`src/rtl/mio_bus_arbiter.sv`:
```
// Round-robin arbiter between the CPU memory port (C) and a secondary master (D) onto one
// shared memory/IO bus, with registered ready pulses and a timeout for silent slaves.
module mio_bus_arbiter #(
    parameter int unsigned       ADDR_W     = 32,
    parameter int unsigned       DATA_W     = 32,
    parameter int unsigned       TIMEOUT    = 16,
    parameter logic [DATA_W-1:0] ABORT_DATA = DATA_W'(32'hDEADBEEF)
) (
    input  logic              clk,
    input  logic              reset,
    input  logic              c_req,
    input  logic              c_we,
    input  logic [ADDR_W-1:0] c_addr,
    input  logic [DATA_W-1:0] c_wdata,
    output logic [DATA_W-1:0] c_rdata,
    output logic              c_ready,
    input  logic              d_req,
    input  logic              d_we,
    input  logic [ADDR_W-1:0] d_addr,
    input  logic [DATA_W-1:0] d_wdata,
    output logic [DATA_W-1:0] d_rdata,
    output logic              d_ready,
    output logic              m_req,
    output logic              m_we,
    output logic [ADDR_W-1:0] m_addr,
    output logic [DATA_W-1:0] m_wdata,
    input  logic [DATA_W-1:0] m_rdata,
    input  logic              m_ack,
    output logic [1:0]        grant,
    output logic              timeout_err
);

    localparam int unsigned      CNT_W    = $clog2(TIMEOUT);
    localparam logic [CNT_W-1:0] CNT_LAST = CNT_W'(TIMEOUT - 1);

    typedef enum logic [1:0] {IDLE, BUSY_C, BUSY_D, DONE} state_t;

    state_t            state, state_next;
    logic [CNT_W-1:0]  cnt, cnt_next;
    logic              last_d, last_d_next;
    logic              pick_c, pick_d;
    logic              m_req_next, m_we_next;
    logic [ADDR_W-1:0] m_addr_next;
    logic [DATA_W-1:0] m_wdata_next, c_rdata_next, d_rdata_next;
    logic              c_ready_next, d_ready_next, timeout_next;
    logic [1:0]        grant_next;

    always_comb begin
        state_next   = state;
        cnt_next     = cnt;
        last_d_next  = last_d;
        m_req_next   = m_req;
        m_we_next    = m_we;
        m_addr_next  = m_addr;
        m_wdata_next = m_wdata;
        c_rdata_next = c_rdata;
        d_rdata_next = d_rdata;
        c_ready_next = 1'b0;
        d_ready_next = 1'b0;
        grant_next   = grant;
        timeout_next = timeout_err;
        // on contention the port that was not served last wins
        pick_c       = c_req && (!d_req || last_d);
        pick_d       = d_req && (!c_req || !last_d);

        case (state)
            IDLE: begin
                if (pick_c) begin
                    state_next   = BUSY_C;
                    m_req_next   = 1'b1;
                    m_we_next    = c_we;
                    m_addr_next  = c_addr;
                    m_wdata_next = c_wdata;
                    grant_next   = 2'b01;
                    last_d_next  = 1'b0;
                    cnt_next     = '0;
                end else if (pick_d) begin
                    state_next   = BUSY_D;
                    m_req_next   = 1'b1;
                    m_we_next    = d_we;
                    m_addr_next  = d_addr;
                    m_wdata_next = d_wdata;
                    grant_next   = 2'b10;
                    last_d_next  = 1'b1;
                    cnt_next     = '0;
                end
            end
            BUSY_C, BUSY_D: begin
                // an ack on the last allowed cycle still counts as a normal completion
                if (m_ack || cnt == CNT_LAST) begin
                    state_next   = DONE;
                    m_req_next   = 1'b0;
                    grant_next   = '0;
                    timeout_next = timeout_err | ~m_ack;
                    if (state == BUSY_C) begin
                        c_ready_next = 1'b1;
                        c_rdata_next = m_ack ? m_rdata : ABORT_DATA;
                    end else begin
                        d_ready_next = 1'b1;
                        d_rdata_next = m_ack ? m_rdata : ABORT_DATA;
                    end
                end else begin
                    cnt_next = cnt + 1'b1;
                end
            end
            DONE:    state_next = IDLE;
            default: state_next = IDLE;
        endcase
    end

    always_ff @(posedge clk) begin
        if (reset) begin
            state       <= IDLE;
            cnt         <= '0;
            last_d      <= 1'b1;
            m_req       <= 1'b0;
            m_we        <= 1'b0;
            m_addr      <= '0;
            m_wdata     <= '0;
            c_rdata     <= '0;
            d_rdata     <= '0;
            c_ready     <= 1'b0;
            d_ready     <= 1'b0;
            grant       <= '0;
            timeout_err <= 1'b0;
        end else begin
            state       <= state_next;
            cnt         <= cnt_next;
            last_d      <= last_d_next;
            m_req       <= m_req_next;
            m_we        <= m_we_next;
            m_addr      <= m_addr_next;
            m_wdata     <= m_wdata_next;
            c_rdata     <= c_rdata_next;
            d_rdata     <= d_rdata_next;
            c_ready     <= c_ready_next;
            d_ready     <= d_ready_next;
            grant       <= grant_next;
            timeout_err <= timeout_next;
        end
    end

endmodule

```
`config.mk`:
```
export PLATFORM = asap7
export DESIGN_NAME = mio_bus_arbiter
export DESIGN_NICKNAME = d
export VERILOG_FILES = /design/src/rtl/mio_bus_arbiter.sv
export SDC_FILE = /design/constraint.sdc
export NUM_CORES = 1
export LEC_CHECK = 0
export BUFFER_PORTS_ARGS = -buffer_cell BUFx2_ASAP7_75t_R
export CAP_MARGIN = 20
export CORE_UTILIZATION = 50
export CORNER = TC
export CTS_CLUSTER_SIZE = 8
export DETAILED_ROUTE_END_ITERATION = 10
export GPL_TIMING_DRIVEN = 1
export PLACE_DENSITY_LB_ADDON = 0.3
export REMOVE_ABC_BUFFERS = 1
export SYNTH_ARGS = -nofsm -noshare
export SYNTH_HDL_FRONTEND = slang
export SYNTH_SLANG_ARGS = --single-unit
```
`constraint.sdc`:
```
# times in ps, capacitances in fF
create_clock -name clk -period 290 [get_ports clk]
set_input_delay 58 -clock clk [delete_from_list [all_inputs] [get_ports clk]]
set_output_delay 58 -clock clk [all_outputs]
set_load 2 [all_outputs]
```
Word-level counts from Yosys, hierarchy flattened. Index checks and enable logic that the tools add are counted.

Bits in registers: 142. Input port bits: 167. Output and inout port bits: 135. Word-level logic and storage cells: 70.

$add $sub $neg: 1. Equality and inequality tests: 7. Muxes and demuxes: 24. Bitwise logic cells: 5. Reduce and logical (&&, ||, !) cells: 20.

Operator list (number): 32-bit 2-to-1 mux (5); 4-bit 2-to-1 mux (3); 3-bit AND reduction (4); 1-bit 2-to-1 mux (8); 2-bit 2-to-1 mux (4); 4-bit one-hot mux with 2 select lines (1); 2-bit one-hot mux with 3 select lines (1); 2-bit AND reduction (3); 4-bit by 1-bit adder with 4-bit output (second input constant) (1); 2-bit equality test (second input constant) (2); 4-bit equality test (second input constant) (1); 2-bit inequality test (second input constant) (2); 1-bit inverter (4); 2-bit one-hot mux with 2 select lines (1); 2-bit nonzero test (2); 1-bit logical NOT (3); 1-bit logical OR (3); 3-bit inequality test (second input constant) (1); 3-bit OR reduction (1); 2-bit by 1-bit equality test with 1-bit output (second input constant) (1); 1-bit logical AND (2); 2-bit logical NOT (1); 1-bit one-hot mux with 2 select lines (1); 2-bit OR reduction (1); 1-bit OR (1).

Depth between registers and ports, before layout. Gate-level depths: netlist of run 1.

Depth after elaboration: 6. Mapped depth: 6. Mapped depth without buffers: 4.

Worst setup path before layout of run 1. No wires, ideal clock.

Path type: register to register. Start: register cnt[0]. End: register c_rdata[20]. Arrival time: 224.8 ps. Data required time: 281.4 ps. Path slack: 56.6 ps. Stages on the path, launching flop included: 5. Cell sequence: DFFHQNx1 -> OR4x2 -> AOI211x1 -> OA22x2 -> NOR2x2.

Word-level cells in the longest chain between the ends: 3.

RTL lines: start, declared (RTL line 39) `logic [CNT_W-1:0] cnt, cnt_next;`; start signal, assigned (RTL line 128) `cnt <= cnt_next;`; 4-bit equality test (RTL line 90) `if (m_ack || cnt == CNT_LAST) begin`; 1-bit logical OR (RTL line 90); 3-bit AND reduction (no line); end signal, assigned (RTL line 134) `c_rdata <= c_rdata_next;`; end, declared (RTL line 15) `output logic [DATA_W-1:0] c_rdata,`.

Every way passes these cells. A chain may end at the register's enable or synchronous reset.

Worst setup path after layout of run 1.
Start: register state[0]. End: register c_rdata[26].

Word-level cells in the longest chain between the ends: 3. Elaborated cells between the ends (all ways): 4. Classes of those cells: eq/ne: 2; reduce/logical: 2.

RTL lines: start, declared (RTL line 38) `state_t state, state_next;`; start signal, assigned (RTL line 127) `state <= state_next;`; 2-bit by 1-bit equality test with 1-bit output / 2-bit equality test (equally long branches) (RTL line 66, 95); 2-bit OR reduction (RTL line 66) `case (state)`; 3-bit AND reduction (no line) *.

Every way passes the cells marked *; elsewhere a longest branch is shown, timed or not.

==> out/metrics.cfg, run 1 <==
[routing]
wl_m3_um=1020
vias_per_cell=6.93
antenna_left=0
dr.first_iter.drc_count=229
route.m4.wl_um=389
firstDrtPassIters=4
drc=0
wl_m2_um=882
drt-total-wl_um=2410
num_vias=8058
drt-wirelength-per-cell_um=2.07

[floorplan]
io_pins=302
fp.dieW_um=16.2
die_area_um2=262
num_rows=52
die_h_um=16.2
start_util_pct=50.7
coreArea_um2=199

[power_and_ir_drop]
p_int_uw=1330
swShare_pct=27.2
clkPwrFrac_pct=37.4
p_sw_uw=496
power_density_nw_per_um2=14100
peakVddDrop_mv=6.24
power.total_uw=1820
p_leak_uw=0.111
sequentialPowerShare_pct=38.4
combPwrFrac_pct=24.3

[grt]
grt_use_total_pct=11.1
grt_max_degree=74
grt_pass1_vias=7667
grt.overflow.total=0
grt_pass1_wl_um=3810

[worst_setup_path]
slowest_stage=DFFHQNx1
slowest_delay_ps=76
path_class=register to register
critPathRequiredTime_ps=358
arrival_ps=340
start_kind=register
crit_family=simple AND/OR/NAND/NOR gates
cp_num_buf_inv=2
cp-end-kind=register
worstPathMaxFanout=24
crit_chain=BUFx3, INVx1, AND2x2, NAND2x2, AOI221x1

[final_layout]
diodes=0
utilization_pct=64.8
area_delta_synth_final_pct=27.9
nNetsFinal=1213
drive_gt1_share_pct=43.9

[sta]
clock_skew_ps=5.45
hold_viol=0
min_period_over_period_pct=93.7
setup_viol=0
tightest_slew_ps=219
hold_ws_ps=5.37
max_freq_ghz=3.68
fin_ws_ps=18.2
slew_violations=0
slew_headroom_pct=31.4
period_needed_ps=272
tns_ps=0
rsz0062_at_grt=false

[clocking]
cts_resized=0
htree_num_levels=4
clk_latency_ps=83
clockBufferDepth=2
cts_setup_buffers=0
cts_buffers=17
ctsRootBufferMaster=BUFx4
cts.sinks=142
hold_buffers=0
cts_tree=built
clkTransAtPathRegs_ps=17

[synth]
yosysTopAreaCellShare_pct=41.1
ys.flop_type=DFFHQNx1
syn-cell-area_um2=101
synth.largest_area_cell=DFFHQNx1
synth_common_cells=DFFHQNx1 (142), INVx1 (142), AO21x1 (133), OA211x2 (67), AND3x1 (65)
ys.warnings.count=1
synthTopCellsByArea=DFFHQNx1 (41%), AO21x1 (12%), AOI221x1 (9.7%), OA211x2 (7.8%), INVx1 (6.2%)
synth_seq_area_share_pct=41.1
async_flop_share_pct=0
ys_types=28
ys_ff_latch=142
synth_cells=781
syn_area_per_cell_um2=0.129

[place]
preCtsSetupSlack_ps=19.5
gp_congestion=0.554
port_buffers=301
dp_hpwl_um=1710

[min_path]
hp-class=input port to register

[status]
status=completed

[job]
drv_cap=0

## final timing paths
check | depth (start not counted) | end | startpoint | slack [ps]
worst max-delay path | 5 | c_rdata[26] | state[0] | 18
worst min-delay path | 3 | d_rdata[2] | m_rdata[2] | 5
worst min register to register | 1 | cnt[3] | cnt[3] | 58
worst max register to register | 5 | c_rdata[26] | state[0] | 18
## metrics by stage
| stage | std cells | cell area (um2) |
|---|---|---|
| 6_report | 1162 | 129 |
| 3_5_place_dp | 1131 | 122 |
| 4_1_cts | 1162 | 129 |
| 5_1_grt | 1162 | 129 |
| 3_3_place_gp | 1131 | 122 |
| 2_1_floorplan | 710 | 95.0 |
## worst reg2reg max path: stages (launching register included)
cell	delay, ps
DFFHQNx1	76
BUFx3	34
INVx1	17
AND2x2	28
NAND2x2	53
AOI221x1	50
## logic make-up after synthesis
family                 count (synthesis)  share of synthesized area (%)
AO/OA/AOI/OAI                        278                           33.1
XOR/XNOR                               2                          0.333
buffers and inverters                214                           11.9
flip-flops                           142                           41.1
AND/OR/NAND/NOR                      145                           13.6
## layout make-up
type	count	area, um2
multi-input cells	425	47.3
inverters	143	6.28
clock buffers	25	5.80
repair buffers	317	23.9
flip-flops and latches	142	41.4
well taps	104	3.03
clock inverters	6	0.991
fillers	1052	69.9
## sequential cells by signal (all words and copies together), names as in the netlist, 2 cells and up
name and cells:
d_rdata 32, cnt 4, m_wdata 32, state 2
grant 2, m_addr 32, c_rdata 32
## layer usage
layer / global-route usage, % / up-vias / share of wire [%]
M1: - / 3210 / -
M2: 24.1 / 4110 / 37
M3: 19.5 / 602 / 42
M4: 7.63 / 136 / 16
M5: 3.83 / 0 / 4.7
M6: 0 / 0 / 0
M7: 0 / - / 0
## power groups by stage
stage,registers (uW),clock network (uW),logic [uW]
after floorplan,715,0,285
after global placement,717,0,440
after detailed placement,717,0,443
after CTS,699,685,444
after global routing,701,705,464
final,699,680,442
## layout by cell type (no fill, tap or decap), types with 5 or more instances in the layout
cell / n
BUFx2: 301
DFFHQNx1: 142
INVx1: 141
AO21x1: 132
OA211x2: 67
AND3x1: 65
AOI221x1: 48
NOR2x1: 35
BUFx10: 20
OA22x2: 16
NAND2x1: 14
NOR2x2: 10
BUFx3: 8
BUFx6f: 8
OA21x2: 6
AND2x2: 5
OR3x1: 5
No activity file was read; power rests on OpenSTA's default activity.
==> inputs of run 2 (changes only) <==
- CORE_ASPECT_RATIO: not set -> 2
==> run 2 against run 1 <==
- combinational power is essentially flat
- highest routed layer unchanged
- largest power group unchanged
- critical endpoint is now d_rdata[27]
- clock power shrank 14%
- sequential power is essentially flat
- sequential share of layout area shrank 0.087 points
- register-to-register slack gained 10 ps
- utilization shrank 0.14 points
- first-iteration DRC count shrank 21%
- final cell count grew 4.3%
==> out/metrics.cfg, run 2 (synthesis gave the netlist of run 1 again) <==
[sta]
hold_ws_ps=5.77  ; was 5.37 ps
max_freq_ghz=3.82  ; was 3.68 GHz
hold_viol=0  ; unchanged
slew_headroom_pct=53.1  ; was 31.4%
clock_skew_ps=5.38  ; was 5.45 ps
setup_viol=0  ; unchanged
rsz0062_at_grt=false  ; unchanged
fin_ws_ps=28.4  ; was 18.2 ps
slew_violations=0  ; unchanged
period_needed_ps=262  ; was 272 ps
tightest_slew_ps=150  ; was 219 ps
min_period_over_period_pct=90.2  ; was 93.7%

[worst_setup_path]
cp-end-kind=register  ; unchanged
path_class=register to register  ; unchanged
critPathRequiredTime_ps=353  ; was 358 ps
arrival_ps=324  ; was 340 ps
r2r_end=d_rdata[27]  ; was c_rdata[26]
startpoint=cnt[1]  ; was state[0]
start_kind=register  ; unchanged
r2r_slack_ps=28  ; was 18 ps
reg2reg_depth=4  ; was 5
r2r-start=cnt[1]  ; was state[0]
worstSetupEndpoint=d_rdata[27]  ; was c_rdata[26]
worstPathMaxFanout=25  ; was 24

[place]
dp_hpwl_um=1780  ; was 1710 um
gp_congestion=0.540  ; was 0.554
preCtsSetupSlack_ps=37.1  ; was 19.5 ps
port_buffers=301  ; unchanged

[floorplan]
num_rows=74  ; was 52
die_area_um2=265  ; was 262 um2
io_pins=302  ; unchanged
die_h_um=22.1  ; was 16.2 um
fp.dieW_um=12.0  ; was 16.2 um
coreArea_um2=200  ; was 199 um2
start_util_pct=50.4  ; was 50.7%

[routing]
drt-total-wl_um=2450  ; was 2410 um
drc=0  ; unchanged
vias_per_cell=6.82  ; was 6.93
antenna_left=0  ; unchanged
drt-wirelength-per-cell_um=2.02  ; was 2.07 um
firstDrtPassIters=4  ; unchanged
dr.first_iter.drc_count=182  ; was 229
num_vias=8267  ; was 8,058

[final_layout]
mostFrequentLayoutCells=BUFx2 (300), DFFHQNx1 (142), INVx1 (141)  ; was BUFx2 (301), DFFHQNx1 (142), INVx1 (141)
final_common_cell=BUFx2  ; unchanged
diodes=0  ; unchanged
area_delta_synth_final_pct=28.3  ; was 27.9%
nNetsFinal=1220  ; was 1,213
drive_gt1_share_pct=44.2  ; was 43.9%

[clocking]
cts_buffers=17  ; unchanged
ctsRootBufferMaster=BUFx4  ; unchanged
clk_latency_ps=83  ; about the same
cts.sinks=142  ; unchanged
clockBufferDepth=2  ; unchanged
hold_buffers=0  ; unchanged
cts_resized=0  ; unchanged
clkTransAtPathRegs_ps=17  ; about the same
cts_setup_buffers=0  ; unchanged
htree_num_levels=4  ; unchanged
cts_tree=built  ; unchanged

[power_and_ir_drop]
peakVddDrop_mv=7.06  ; was 6.24 mV
power.total_uw=1730  ; was 1820 uW
p_leak_uw=0.109  ; was 0.111 uW
power_density_nw_per_um2=13400  ; was 14,100 nW/um2

[grt]
grtUsagem2_pct=24.1  ; about the same
grt_max_degree=70  ; was 74
grt_pass1_wl_um=3890  ; was 3810 um
grt_util_m4_pct=5.29  ; was 7.63%
grt.overflow.total=0  ; unchanged
grt.busiest_layer=M2  ; unchanged
grt_use_total_pct=11.1  ; about the same
grt_pass1_vias=7974  ; was 7,667
grtUsagem3_pct=21.3  ; was 19.5%

[status]
status=completed  ; unchanged

[min_path]
whs_path_depth=3  ; unchanged
hp-class=input port to register  ; unchanged

[job]
drv_cap=0  ; unchanged

[run 2: cell count changes in the layout (fill, tap and decap cells not counted)]
cell and change:
BUFx10 -3, BUFx2 -1, BUFx3 +8, BUFx24 -2, CKINVDCx5p33 -2, INVx3 +3
INVx6 +3
[run 2: layout make-up]
class | count | area [um2]
well taps | 148 | 4.32
multi-input cells | 425 | 47.3
fillers | 1084 | 70.5
clock inverters | 10 | 0.919
inverters | 143 | 6.28
repair buffers | 324 | 24.4
flip-flops and latches | 142 | 41.4
clock buffers | 20 | 4.45
[run 2: how the worst min path moves through the flow]
| stage | from | to |
|---|---|---|
| floorplan | reset | grant[0] |
| global placement | c_rdata[0] | c_rdata[0] |
| finish | m_rdata[9] | c_rdata[9] |
| detailed placement | cnt[3] | cnt[3] |
| global route | m_rdata[9] | c_rdata[9] |
| CTS | m_rdata[15] | c_rdata[15] |
[run 2: power by group]
part           leakage (uW)  switching, uW  internal (uW)  total (uW)
logic                0.0698            226            219         445
registers            0.0318           26.7            672         699
clock network       0.00787            246            342         588
total                 0.109            498           1230        1730
[run 2: critical path, cell delays in order, from the launching register on]
cell,delay (ps)
DFFHQNx1,71
OR4x2,66
NAND2x2,24
NAND2x2,48
AOI221x1,27
[run 2: layer usage]
| layer | wire length, um | share of wire (%) |
|---|---|---|
| M7 | 0 | 0 |
| M6 | 0 | 0 |
| M5 | 104 | 4.3 |
| M4 | 336 | 14 |
| M3 | 1130 | 46 |
| M2 | 870 | 36 |
[run 2: metrics by stage]
step	utilization, %	TNS (ps)	cells	cell area [um2]
final	64.7	0	1212	129
after global routing	64.7	0	1212	129
after CTS	64.7	0	1212	129
after detailed placement	62.0	0	1182	124
after global placement	62.0	0	1182	124
after floorplan	-	-10215	710	95.0
